### src/rtl/ad9783_pkg.sv
// Shared types and constants for the AD9783 SPI configuration controller.
// Contents: FSM state and frame-phase enums, SPI frame geometry, the
// register-init table words, and a helper that builds the instruction byte.
package ad9783_pkg;

  typedef enum logic [2:0] {
    StRstHold,
    StRstWait,
    StInitLoad,
    StFrame,
    StGap,
    StIdle
  } state_t;

  // Sub-phases of one SPI frame: setup, SCK low half, SCK high half, hold.
  typedef enum logic [1:0] {
    PhSetup,
    PhLow,
    PhHigh,
    PhHold
  } phase_t;

  localparam int unsigned SPI_FRAME_BITS = 16;
  localparam int unsigned SPI_RW_BIT     = 7;

  // Init table entries as {instruction, data}; all are writes.
  localparam logic [SPI_FRAME_BITS-1:0] INIT_SPI_CTRL  = {8'h00, 8'h00};  // 4-wire, MSB first
  localparam logic [SPI_FRAME_BITS-1:0] INIT_DATA_CTRL = {8'h02, 8'h00};
  localparam logic [SPI_FRAME_BITS-1:0] INIT_PWR_DOWN  = {8'h03, 8'h00};  // power-down off

  // Instruction byte: R/W in bit 7, two-bit length field fixed to single byte.
  function automatic logic [7:0] make_instr(input logic rd, input logic [4:0] reg_addr);
    return {rd, 2'b00, reg_addr};
  endfunction

endpackage

### src/rtl/ad9783_spi_ctrl_if.sv
// Host command bus of the AD9783 SPI controller.
// master: host side (drives trigger, address, write data).
// slave : controller side (drives read data, busy, done, init_done).
interface ad9783_spi_ctrl_if;
  logic        cmd_trig_in;
  logic [15:0] cmd_addr_in;
  logic [15:0] cmd_data_in;
  logic [15:0] cmd_data_out;
  logic        cmd_busy_out;
  logic        cmd_done_out;
  logic        init_done_out;

  modport master (
    output cmd_trig_in,
    output cmd_addr_in,
    output cmd_data_in,
    input  cmd_data_out,
    input  cmd_busy_out,
    input  cmd_done_out,
    input  init_done_out
  );

  modport slave (
    input  cmd_trig_in,
    input  cmd_addr_in,
    input  cmd_data_in,
    output cmd_data_out,
    output cmd_busy_out,
    output cmd_done_out,
    output init_done_out
  );
endinterface

### src/rtl/ad9783_init_rom.sv
// Combinational init ROM: maps an init index to a 16-bit {instr, data} frame.
// Ports:
//   idx  - init entry index (0..15)
//   word - frame word to shift out
// Indices past the defined table repeat the SPI-control write, which is harmless.
module ad9783_init_rom
  import ad9783_pkg::*;
(
  input  logic [3:0]                idx,
  output logic [SPI_FRAME_BITS-1:0] word
);

  always_comb begin
    word = INIT_SPI_CTRL;
    case (idx)
      4'd0:    word = INIT_SPI_CTRL;
      4'd1:    word = INIT_DATA_CTRL;
      4'd2:    word = INIT_PWR_DOWN;
      default: word = INIT_SPI_CTRL;
    endcase
  end

endmodule

### src/rtl/ad9783_spi_ctrl.sv
// AD9783 SPI configuration controller.
// After reset it pulses the DAC reset, replays the init ROM as write frames,
// then serves single-register host read/write commands as 16-bit SPI frames
// (8-bit instruction, 8-bit data, MSB first, DAC samples on SCK rising edge).
// Ports:
//   clk_in, rst_in   - clock and synchronous active-high reset
//   cmd              - host command bus (slave side of ad9783_spi_ctrl_if)
//   rst_out          - DAC hardware reset, active high
//   spi_scs_out      - chip select, active low
//   spi_sck_out      - serial clock, idle low
//   spi_sdo_out      - serial data to DAC
//   spi_sdi_in       - serial data from DAC
// Build option: define AD9783_SPI_READBACK_EN to include SDI capture and read
// data return; otherwise cmd_data_out is constant zero and spi_sdi_in is unused.
module ad9783_spi_ctrl
  import ad9783_pkg::*;
#(
  parameter int unsigned CLK_DIV    = 4,
  parameter int unsigned RST_CYCLES = 16,
  parameter int unsigned INIT_LEN   = 3
) (
  input  logic               clk_in,
  input  logic               rst_in,
  ad9783_spi_ctrl_if.slave   cmd,
  output logic               rst_out,
  output logic               spi_scs_out,
  output logic               spi_sck_out,
  output logic               spi_sdo_out,
  input  logic               spi_sdi_in
);

  localparam int unsigned DivW = (CLK_DIV > 1) ? $clog2(CLK_DIV) : 1;
  localparam int unsigned RstW = (RST_CYCLES > 1) ? $clog2(RST_CYCLES) : 1;

  state_t                    state_q, state_d;
  phase_t                    phase_q, phase_d;
  logic [DivW-1:0]           div_q, div_d;
  logic [RstW-1:0]           rst_cnt_q, rst_cnt_d;
  logic [3:0]                bit_q, bit_d;
  logic [SPI_FRAME_BITS-1:0] shift_q, shift_d;
  logic [3:0]                idx_q, idx_d;
  logic                      host_q, host_d;
  logic                      init_done_q, init_done_d;
  logic [SPI_FRAME_BITS-1:0] rom_word;
  logic                      div_end, rst_end;

`ifdef AD9783_SPI_READBACK_EN
  logic                      rd_q, rd_d;
  logic [7:0]                rx_q, rx_d;
  logic [15:0]               data_out_q, data_out_d;
`else
  logic                      unused_sdi;
  assign unused_sdi = spi_sdi_in;
`endif

  logic unused_cmd_bits;
  assign unused_cmd_bits = ^{cmd.cmd_addr_in[15:8], cmd.cmd_addr_in[6:5],
                             cmd.cmd_data_in[15:8]};

  ad9783_init_rom u_init_rom (
    .idx  (idx_q),
    .word (rom_word)
  );

  assign div_end = (div_q == DivW'(CLK_DIV - 1));
  assign rst_end = (rst_cnt_q == RstW'(RST_CYCLES - 1));

  // State register.
  always_ff @(posedge clk_in) begin
    if (rst_in) begin
      state_q     <= StRstHold;
      phase_q     <= PhSetup;
      div_q       <= '0;
      rst_cnt_q   <= '0;
      bit_q       <= '0;
      shift_q     <= '0;
      idx_q       <= '0;
      host_q      <= 1'b0;
      init_done_q <= 1'b0;
`ifdef AD9783_SPI_READBACK_EN
      rd_q        <= 1'b0;
      rx_q        <= '0;
      data_out_q  <= '0;
`endif
    end else begin
      state_q     <= state_d;
      phase_q     <= phase_d;
      div_q       <= div_d;
      rst_cnt_q   <= rst_cnt_d;
      bit_q       <= bit_d;
      shift_q     <= shift_d;
      idx_q       <= idx_d;
      host_q      <= host_d;
      init_done_q <= init_done_d;
`ifdef AD9783_SPI_READBACK_EN
      rd_q        <= rd_d;
      rx_q        <= rx_d;
      data_out_q  <= data_out_d;
`endif
    end
  end

  // Next-state and datapath.
  always_comb begin
    state_d     = state_q;
    phase_d     = phase_q;
    div_d       = div_q;
    rst_cnt_d   = rst_cnt_q;
    bit_d       = bit_q;
    shift_d     = shift_q;
    idx_d       = idx_q;
    host_d      = host_q;
    init_done_d = init_done_q;
`ifdef AD9783_SPI_READBACK_EN
    rd_d        = rd_q;
    rx_d        = rx_q;
    data_out_d  = data_out_q;
`endif

    unique case (state_q)
      StRstHold: begin
        if (rst_end) begin
          rst_cnt_d = '0;
          state_d   = StRstWait;
        end else begin
          rst_cnt_d = rst_cnt_q + 1'b1;
        end
      end

      StRstWait: begin
        if (rst_end) begin
          rst_cnt_d = '0;
          idx_d     = '0;
          state_d   = StInitLoad;
        end else begin
          rst_cnt_d = rst_cnt_q + 1'b1;
        end
      end

      StInitLoad: begin
        shift_d = rom_word;
        host_d  = 1'b0;
`ifdef AD9783_SPI_READBACK_EN
        rd_d    = 1'b0;
`endif
        phase_d = PhSetup;
        div_d   = '0;
        bit_d   = 4'd15;
        state_d = StFrame;
      end

      StIdle: begin
        if (cmd.cmd_trig_in) begin
          // Read frames drive zeros in the data byte.
          shift_d = {make_instr(cmd.cmd_addr_in[SPI_RW_BIT], cmd.cmd_addr_in[4:0]),
                     cmd.cmd_addr_in[SPI_RW_BIT] ? 8'h00 : cmd.cmd_data_in[7:0]};
          host_d  = 1'b1;
`ifdef AD9783_SPI_READBACK_EN
          rd_d    = cmd.cmd_addr_in[SPI_RW_BIT];
`endif
          phase_d = PhSetup;
          div_d   = '0;
          bit_d   = 4'd15;
          state_d = StFrame;
        end
      end

      StFrame: begin
        if (div_end) begin
          div_d = '0;
          unique case (phase_q)
            PhSetup: phase_d = PhLow;
            PhLow: begin
              phase_d = PhHigh;
`ifdef AD9783_SPI_READBACK_EN
              // This edge is the SCK rising edge; capture the data byte bits.
              if (bit_q < 4'd8) rx_d = {rx_q[6:0], spi_sdi_in};
`endif
            end
            PhHigh: begin
              if (bit_q == 4'd0) begin
                phase_d = PhHold;
              end else begin
                bit_d   = bit_q - 1'b1;
                shift_d = {shift_q[SPI_FRAME_BITS-2:0], 1'b0};
                phase_d = PhLow;
              end
            end
            PhHold: begin
              state_d = StGap;
`ifdef AD9783_SPI_READBACK_EN
              if (host_q && rd_q) data_out_d = {8'h00, rx_q};
`endif
            end
            default: phase_d = PhSetup;
          endcase
        end else begin
          div_d = div_q + 1'b1;
        end
      end

      StGap: begin
        if (div_end) begin
          div_d = '0;
          if (init_done_q) begin
            state_d = StIdle;
          end else if (idx_q == 4'(INIT_LEN - 1)) begin
            init_done_d = 1'b1;
            state_d     = StIdle;
          end else begin
            idx_d   = idx_q + 1'b1;
            state_d = StInitLoad;
          end
        end else begin
          div_d = div_q + 1'b1;
        end
      end

      default: state_d = StRstHold;
    endcase
  end

  // Outputs decoded from registered state.
  always_comb begin
    rst_out           = (state_q == StRstHold);
    spi_scs_out       = (state_q != StFrame);
    spi_sck_out       = (state_q == StFrame) && (phase_q == PhHigh);
    spi_sdo_out       = (state_q == StFrame) ? shift_q[SPI_FRAME_BITS-1] : 1'b0;
    cmd.cmd_busy_out  = (state_q != StIdle);
    // First gap cycle is the cycle chip select rises.
    cmd.cmd_done_out  = (state_q == StGap) && (div_q == '0) && host_q;
    cmd.init_done_out = init_done_q;
`ifdef AD9783_SPI_READBACK_EN
    cmd.cmd_data_out  = data_out_q;
`else
    cmd.cmd_data_out  = 16'h0000;
`endif
  end

endmodule

### src/flat_wrapper.sv
// flat-port wrapper written by rule: the top's interface ports become plain ports
module ad9783_spi_ctrl_flat import ad9783_pkg::*;
#(
  parameter int unsigned CLK_DIV    = 4,
  parameter int unsigned RST_CYCLES = 16,
  parameter int unsigned INIT_LEN   = 3
)
  (clk_in, rst_in, rst_out, spi_scs_out, spi_sck_out, spi_sdo_out, spi_sdi_in, cmd_cmd_trig_in, cmd_cmd_addr_in, cmd_cmd_data_in, cmd_cmd_data_out, cmd_cmd_busy_out, cmd_cmd_done_out, cmd_init_done_out);
  ad9783_spi_ctrl_if cmd_i ();
  input  logic clk_in;
  input  logic rst_in;
  output logic rst_out;
  output logic spi_scs_out;
  output logic spi_sck_out;
  output logic spi_sdo_out;
  input  logic spi_sdi_in;
  input wire logic [$bits(cmd_i.cmd_trig_in)-1:0] cmd_cmd_trig_in;
  input wire logic [$bits(cmd_i.cmd_addr_in)-1:0] cmd_cmd_addr_in;
  input wire logic [$bits(cmd_i.cmd_data_in)-1:0] cmd_cmd_data_in;
  output wire logic [$bits(cmd_i.cmd_data_out)-1:0] cmd_cmd_data_out;
  output wire logic [$bits(cmd_i.cmd_busy_out)-1:0] cmd_cmd_busy_out;
  output wire logic [$bits(cmd_i.cmd_done_out)-1:0] cmd_cmd_done_out;
  output wire logic [$bits(cmd_i.init_done_out)-1:0] cmd_init_done_out;
  assign cmd_i.cmd_trig_in = cmd_cmd_trig_in;
  assign cmd_i.cmd_addr_in = cmd_cmd_addr_in;
  assign cmd_i.cmd_data_in = cmd_cmd_data_in;
  assign cmd_cmd_data_out = cmd_i.cmd_data_out;
  assign cmd_cmd_busy_out = cmd_i.cmd_busy_out;
  assign cmd_cmd_done_out = cmd_i.cmd_done_out;
  assign cmd_init_done_out = cmd_i.init_done_out;
  ad9783_spi_ctrl #(.CLK_DIV(CLK_DIV), .RST_CYCLES(RST_CYCLES), .INIT_LEN(INIT_LEN)) u_core (.clk_in(clk_in), .rst_in(rst_in), .cmd(cmd_i), .rst_out(rst_out), .spi_scs_out(spi_scs_out), .spi_sck_out(spi_sck_out), .spi_sdo_out(spi_sdo_out), .spi_sdi_in(spi_sdi_in));
endmodule
### config.mk
export PLATFORM = ihp-sg13g2
export DESIGN_NAME = ad9783_spi_ctrl_flat
export DESIGN_NICKNAME = d
export VERILOG_FILES = /design/src/rtl/ad9783_pkg.sv /design/src/rtl/ad9783_spi_ctrl_if.sv /design/src/rtl/ad9783_init_rom.sv /design/src/rtl/ad9783_spi_ctrl.sv /design/src/flat_wrapper.sv
export SDC_FILE = /design/constraint.sdc
export NUM_CORES = 1
export LEC_CHECK = 0
export ABC_CLOCK_PERIOD_IN_PS = 1750
export BUFFER_PORTS_ARGS = -buffer_cell sg13g2_buf_4
export CORE_ASPECT_RATIO = 1.5
export CORE_MARGIN = 35
export CORE_UTILIZATION = 35
export CTS_CLUSTER_SIZE = 6
export DETAILED_ROUTE_END_ITERATION = 8
export GPL_ROUTABILITY_DRIVEN = 0
export PLACE_DENSITY = 0.57
export SYNTH_ARGS = -nofsm -noshare
export SYNTH_HDL_FRONTEND = slang
export SYNTH_SLANG_ARGS = --single-unit
### constraint.sdc
create_clock -name clk_in -period 1.75 [get_ports clk_in]
set_clock_uncertainty 0.2 [all_clocks]
set_input_delay 0 -clock clk_in [delete_from_list [all_inputs] [get_ports clk_in]]
set_output_delay 0 -clock clk_in [all_outputs]
set_load 0.01 [all_outputs]
==> results of run 1 <==
cell usage in the layout (no fill, tap or decap), types with 4 or more instances in the layout:
| cell | netlist | layout |
|---|---|---|
| a21oi_1 | 17 | 17 |
| a221oi_1 | 14 | 14 |
| a22oi_1 | 9 | 9 |
| and2_1 | 6 | 6 |
| and3_1 | 5 | 5 |
| buf_1 | 24 | 15 |
| buf_4 | 2 | 32 |
| dfrbpq_1 | 37 | 37 |
| dlygate4sd3_1 | 0 | 16 |
| inv_1 | 7 | 10 |
| nand2_1 | 16 | 16 |
| nand2b_1 | 4 | 4 |
| nand3_1 | 8 | 8 |
| nor2_1 | 23 | 23 |
| nor2_2 | 10 | 10 |
| nor2b_1 | 8 | 8 |
| nor3_1 | 6 | 6 |
| nor3_2 | 10 | 10 |
| o21ai_1 | 16 | 16 |
| tiehi | 1 | 37 |
| tielo | 1 | 16 |
| xor2_1 | 4 | 4 |
worst reg2reg max path: cells and delay by family (launching register included):
| kind | cells | stage delay (ns) |
|---|---|---|
| simple gates | 3 | 0.32 |
| flops | 1 | 0.23 |
| buf+inv | 3 | 0.33 |
| compound gates | 2 | 0.33 |
worst min path at each step:
stage,end,start,slack (ns)
floorplan,u_core.shift_q[0],cmd_cmd_data_in[0],-0.09
global placement,u_core.shift_q[14],rst_in,-0.03
detailed placement,u_core.shift_q[14],rst_in,-0.03
CTS,u_core.shift_q[14],rst_in,0.09
global route,u_core.shift_q[14],rst_in,0.1
finish,u_core.shift_q[13],u_core.shift_q[13],0.09
final cells by class:
class                           instances  area share
Tie cell                               53     0.07797
Clock buffer                            9     0.02648
Clock inverter                          3    0.003310
Inverter                                9     0.01140
Timing Repair Buffer                   57      0.1512
Sequential cell                        37      0.3674
Multi-Input combinational cell        173      0.3623
flip-flops by register name (all words and copies together), names as in the netlist:
name,flops
u_core.host_q,1
u_core.idx_q,4
u_core.bit_q,4
u_core.state_q,3
u_core.cmd.init_done_out,1
u_core.rst_cnt_q,4
u_core.shift_q,16
u_core.phase_q,2
u_core.div_q,2
power groups by stage:
stage                     registers (µW)  clock network (µW)  logic, µW
after floorplan                     1160                   0       36.3
after global placement              1170                   0       55.6
after detailed placement            1170                   0       55.2
after CTS                           1150                 416       77.8
after global routing                1150                 449       90.9
final                               1150                 399       81.7
routing by layer:
metal / global-route usage / share of wire / up-vias
Metal1: - / - / 1026
Metal4: 0 / 0.011 / 0
Metal2: 0.08722 / 0.53 / 846
Metal5: 0 / 0 / -
Metal3: 0.05920 / 0.46 / 16
cell families (layout without fill, tap and decap cells):
logic type / Yosys count / in the layout / synth area share
compound gates: 61 / 61 / 0.1702
xor+xnor: 6 / 6 / 0.02221
buf+inv: 37 / 78 / 0.07821
flops: 37 / 37 / 0.4623
mux: 1 / 1 / 0.004628
other cells: 2 / 53 / 0.003702
simple gates: 105 / 105 / 0.2587
per-stage QoR:
| step | util | instance area [µm²] |
|---|---|---|
| finish | 0.4603 | 4933 |
| global route | 0.4603 | 4933 |
| CTS | 0.4603 | 4933 |
| detailed placement | 0.4222 | 4525 |
| global placement | 0.4222 | 4525 |
| floorplan | - | 4291 |
what timing repair did:
| action | 4_1_cts | 5_1_grt |
|---|---|---|
| endpoints found under the hold margin | 28 | 0 |
| hold buffers | 16 | 0 |
| resized for setup | 0 | 0 |
==> flow_metrics.py, run 1 <==
metrics = {
    "clock_tree": {
        "clock_path_buffers": 2,
        "clock-sinks": 37,
        "cts_setup_buffers": 0,
        "htree_levels": 3,
        "cts_tree": "done",
        "ctsRootBufferMaster": "buf_4",
        "path_clk_slew_ns": 0.04,
        "clkLatencyLatePin_ns": 0.23,
        "numCtsBuffers": 9,
    },
    "floorplanning": {
        "rows": 33,
        "tap_cells": 0,
        "dieArea_um2": 31230,
        "coreArea_um2": 10720,
        "die_x_um": 156.4,
        "start_util": 0.3658,
        "die_h_um": 199.6,
        "io_pins": 59,
    },
    "power": {
        "p_sw_uw": 246.9,
        "seq_power_share": 0.705,
        "p_total_uw": 1631,
        "p_per_area_nw_per_um2": 330.6,
        "irDropWorstVdd_mv": 2.987,
        "leakage_uw": 0.3820,
        "p_clk_frac": 0.244,
        "combPwrFrac": 0.050,
        "cell_internal_pwr_uw": 1384,
        "switching_share": 0.1514,
    },
    "outcome": {
        "status": "completed",
    },
    "sta": {
        "rsz0062_at_grt": "no",
        "tightestPinTransition_ns": 0.3292,
        "tns_ns": 0,
        "drv_fanout": 0,
        "fin_crit_sh": 0.8736,
        "setup_viol": 0,
        "slew_headroom": 0.8687,
        "slew_violations": 0,
        "fin_crit_ns": 1.529,
        "fin_hold_ws_ns": 0.09390,
        "fmaxAchievable_mhz": 654.1,
        "worst_slack_ns": 0.2212,
        "hold_viol": 0,
    },
    "global_routing": {
        "grt_use_total": 0.03590,
        "antenna_found_initial": 0,
        "grt_max_degree": 9,
        "grt_pass1_vias": 1976,
        "grt_pass1_wl_um": 12350,
        "overflow": 0,
    },
    "logic_synthesis": {
        "synthTopCellsByCount": "dfrbpq_1 (37), buf_1 (24), nor2_1 (23)",
        "synth_cell_types": 34,
        "synth-seq-cells": 37,
        "syn_area_per_cell_um2": 15.75,
        "synth_area_um2": 3921,
        "ys_top_cells_by_area": "dfrbpq_1 (46%), a221oi_1 (5.2%), buf_1 (4.4%), nor2_1 (4.3%), nor3_2 (4.2%)",
        "ys.flop_type": "dfrbpq_1",
        "synth_top_area_share": 0.4623,
        "seq_area_frac_synth": 0.4623,
        "synth_top_area_cell": "dfrbpq_1",
        "yosysWarningCount": 1,
        "yosys.cell_count.top_type": "dfrbpq_1",
        "synthCells": 249,
    },
    "layout": {
        "seq_area_um2": 1813,
        "antennaDiodeCount": 0,
        "drive_gt1_frac": 0.1760,
        "fin_cells": 341,
        "final_nets": 376,
        "multiInputGateArea_um2": 1787,
        "area_delta_synth_final_pct": 25.82,
        "fillers": 661,
    },
    "detailed_routing": {
        "drt-pass1-iter-count": 4,
        "metal2_length_um": 4154,
        "routedWlPerCell_um": 23.13,
        "routed-wl-metal3_um": 3647,
        "vias_per_cell": 5.537,
        "metal4_length_um": 87,
        "wl_um": 7889,
        "drc_errors": 0,
        "vias": 1888,
        "ant_nets": 0,
        "initialDrtViolationCount": 50,
    },
    "setup_path": {
        "arrival_ns": 1.44,
        "slowest_stage": "dfrbpq_1",
        "worstPathCellList": "inv_1 -> nor2_2 -> inv_4 -> or2_1 -> a21o_1 -> buf_8 -> a221oi_1 -> nor3_2",
        "rr_worst_depth": 8,
        "cp-start-kind": "flop",
        "cpLargestDelayFamily": "buffers and inverters",
        "critPathMaxStageDelay_ns": 0.23,
        "r2r_slack_ns": 0.22,
        "crit_type": "reg -> reg",
        "cp.depth": 8,
        "r2r-start": "u_core.state_q[0]",
        "cp_max_fo": 8,
        "cp_num_buf_inv": 3,
        "cp-end-kind": "flop",
        "critPathCapture": "u_core.shift_q[7]",
        "r2r_end": "u_core.shift_q[7]",
        "setup.worst_path.start": "u_core.state_q[0]",
        "required_ns": 1.66,
    },
    "placement": {
        "pre_cts_ws_ns": 0.2310,
        "portBuffers": 23,
        "place_inst": 313,
        "dp_hpwl_um": 6288,
    },
    "job": {
        "maxCapViolations": 0,
    },
    "min_path": {
        "min_path_type": "reg -> reg",
        "hold_path_depth": 2,
    },
}
(Power assumes the default switching activity.)
==> run 2: changes to the inputs <==
--- a/config.mk
+++ b/config.mk
@@ -5,6 +5,7 @@
 export SDC_FILE = /design/constraint.sdc
 export NUM_CORES = 1
 export LEC_CHECK = 0
+export ABC_AREA = 1
 export ABC_CLOCK_PERIOD_IN_PS = 1750
 export BUFFER_PORTS_ARGS = -buffer_cell sg13g2_buf_4
 export CORE_ASPECT_RATIO = 1.5
==> flow_metrics.py, run 2 <==
metrics = {
    "outcome": {
        "status": "completed",
    },
    "clock_tree": {
        "cts_tree": "done",
        "numCtsBuffers": 9,
        "htree_levels": 3,
        "clkLatencyLatePin_ns": 0.23,
        "path_clk_slew_ns": 0.04,
        "clock_path_buffers": 2,
        "ctsRootBufferMaster": "buf_4",
        "clock-sinks": 37,
    },
    "power": {
        "p_sw_uw": 723.5,
        "leakage_uw": 0.4077,
        "combPwrFrac": 0.272,
        "irDropWorstVdd_mv": 5.930,
        "cell_internal_pwr_uw": 2064,
        "p_per_area_nw_per_um2": 531.4,
        "switching_share": 0.2595,
        "p_total_uw": 2787,
        "p_clk_frac": 0.145,
        "seq_power_share": 0.584,
    },
    "floorplanning": {
        "tap_cells": 0,
        "io_pins": 59,
        "rows": 34,
        "coreArea_um2": 11470,
        "die_h_um": 204.1,
        "die_x_um": 159.4,
        "dieArea_um2": 32550,
        "start_util": 0.3659,
    },
    "placement": {
        "dpl_cell_area_um2": 4834,
        "dp_hpwl_um": 6769,
        "pre_cts_ws_ns": 0.1380,
        "portBuffers": 23,
    },
    "setup_path": {
        "cp-start-kind": "flop",
        "arrival_ns": 1.48,
        "required_ns": 1.67,
        "cp-end-kind": "flop",
        "crit_type": "reg -> reg",
        "cp_max_fo": 8,
    },
    "sta": {
        "drv_fanout": 0,
        "fmaxAchievable_mhz": 638.6,
        "setup_viol": 0,
        "tns_ns": 0,
        "tightestPinTransition_ns": 0.2888,
        "worst_slack_ns": 0.1840,
        "slew_violations": 0,
        "fin_crit_sh": 0.8948,
        "slew_headroom": 0.8848,
        "rsz0062_at_grt": "no",
        "fin_crit_ns": 1.566,
        "hold_viol": 0,
    },
    "detailed_routing": {
        "initialDrtViolationCount": 50,
        "wl_um": 8568,
        "routedWlPerCell_um": 20.16,
        "metal2_length_um": 4836,
        "metal4_length_um": 107,
        "vias_per_cell": 5.019,
        "drt-pass1-iter-count": 4,
        "routed-wl-metal3_um": 3624,
        "drc_errors": 0,
        "ant_nets": 0,
        "vias": 2133,
    },
    "logic_synthesis": {
        "synth_top_area_share": 0.4317,
        "synthCells": 330,
        "synth_cell_types": 26,
        "seq_area_frac_synth": 0.4317,
        "yosysWarningCount": 1,
        "syn_area_per_cell_um2": 12.72,
        "synth_area_um2": 4199,
        "yosys.cell_count.top_type": "nor2_1",
        "synth-seq-cells": 37,
        "synthTopCellsByCount": "nor2_1 (69), nand2_1 (68), dfrbpq_1 (37)",
        "synth_top_area_cell": "dfrbpq_1",
        "ys.flop_type": "dfrbpq_1",
        "ys_top_cells_by_area": "dfrbpq_1 (43%), nor2_1 (12%), nand2_1 (12%), nand3_1 (5.2%), a21oi_1 (4.1%)",
    },
    "layout": {
        "layout_common_cells": "nand2_1 (68), nor2_1 (68), dfrbpq_1 (37), tiehi (37), buf_4 (33)",
        "antennaDiodeCount": 0,
        "finalInstanceArea_um2": 5245,
        "largest_reg_flops": 16,
        "utilization": 0.4571,
        "area_delta_synth_final_pct": 24.94,
        "final_nets": 460,
        "drive_gt1_frac": 0.1224,
        "top_register": "u_core.shift_q",
    },
    "min_path": {
        "min_path_type": "in -> reg",
    },
    "job": {
        "maxCapViolations": 0,
    },
    "global_routing": {
        "antenna_found_initial": 0,
        "overflow": 0,
        "grt_use_total": 0.03672,
        "grt_max_degree": 9,
        "grt_pass1_vias": 2092,
        "grt_pass1_wl_um": 13520,
    },
}
run 2: changes by cell type after synthesis, sizes merged, moves of 4 or more:
cell,change
nand2,+56
nor2,+37
nand3,+16
nor2b,+16
a221oi,-14
inv,+12
o21ai,-7
and2,-6
nor3,-6
and3,-5
a22oi,-4
xor2,-4
run 2: kinds of logic (layout without fill, tap and decap cells):
group                     Yosys count  after routing  synth area share
AOI/OAI and AO/OA                  33             33           0.07342
xor gates and xnor gates            1              1          0.003457
buffers and inverters              48             92           0.08643
DFF                                37             37            0.4317
other                               2             53          0.003457
and+or+nand+nor                   209            209            0.4015
run 2: timing repair:
action,4_1_cts,5_1_grt
gates resized for setup,0,1
hold buffers,16,0
setup endpoints to repair,0,3
hold endpoints to repair,29,0
setup buffers,0,0
run 2: worst max-delay path, stage by stage, from the launching register on:
cell and delay [ns]:
dfrbpq_1 0.28, nand3_1 0.19, buf_2 0.16, nand2_2 0.06, nor2b_1 0.07, nor2_2 0.16, buf_4 0.17, nand3_1 0.07
nand2_1 0.05, nor2_1 0.03
run 2: layer usage:
| metal | up-vias | track usage | part of all wire |
|---|---|---|---|
| Metal2 | 922 | 0.09686 | 0.56 |
| Metal5 | - | 0 | 0 |
| Metal4 | 0 | 0 | 0.012 |
| Metal1 | 1193 | - | - |
| Metal3 | 18 | 0.05482 | 0.42 |
run 2: area by class of cell:
| type | instances | area [µm²] |
|---|---|---|
| fillers | 728 | 6229 |
| multi-input cells | 243 | 2012 |
| flip-flops and latches | 37 | 1813 |
| repair buffers | 59 | 754.8 |
| tie cells | 53 | 384.7 |
| inverters | 21 | 134.3 |
| clock buffers | 9 | 130.6 |
| clock inverters | 3 | 16.33 |
run 2: path summary, 6_finish.rpt:
check | start | slack (ns) | depth (start not counted) | to
setup / recovery | u_core.state_q[2] | 0.18 | 9 | u_core.shift_q[1]
hold / removal | rst_in | 0.09 | 3 | u_core.rst_cnt_q[0]
setup reg to reg | u_core.state_q[2] | 0.18 | 9 | u_core.shift_q[1]
hold reg to reg | u_core.shift_q[5] | 0.11 | 2 | u_core.shift_q[5]
run 2: stage by stage:
stage / instances / hold slack (ns)
floorplan: 381 / -0.09008
finish: 425 / 0.09158
detailed placement: 397 / -0.04423
global route: 425 / 0.08519
global placement: 397 / -0.04780
CTS: 425 / 0.07479
run 2: power by group through the flow:
stage                     logic, µW  clock network, µW  registers [µW]
after floorplan                 584                  0            1610
after global placement          722                  0            1640
after detailed placement        731                  0            1640
after CTS                       757                424            1630
after global routing            859                456            1650
final                           757                403            1630
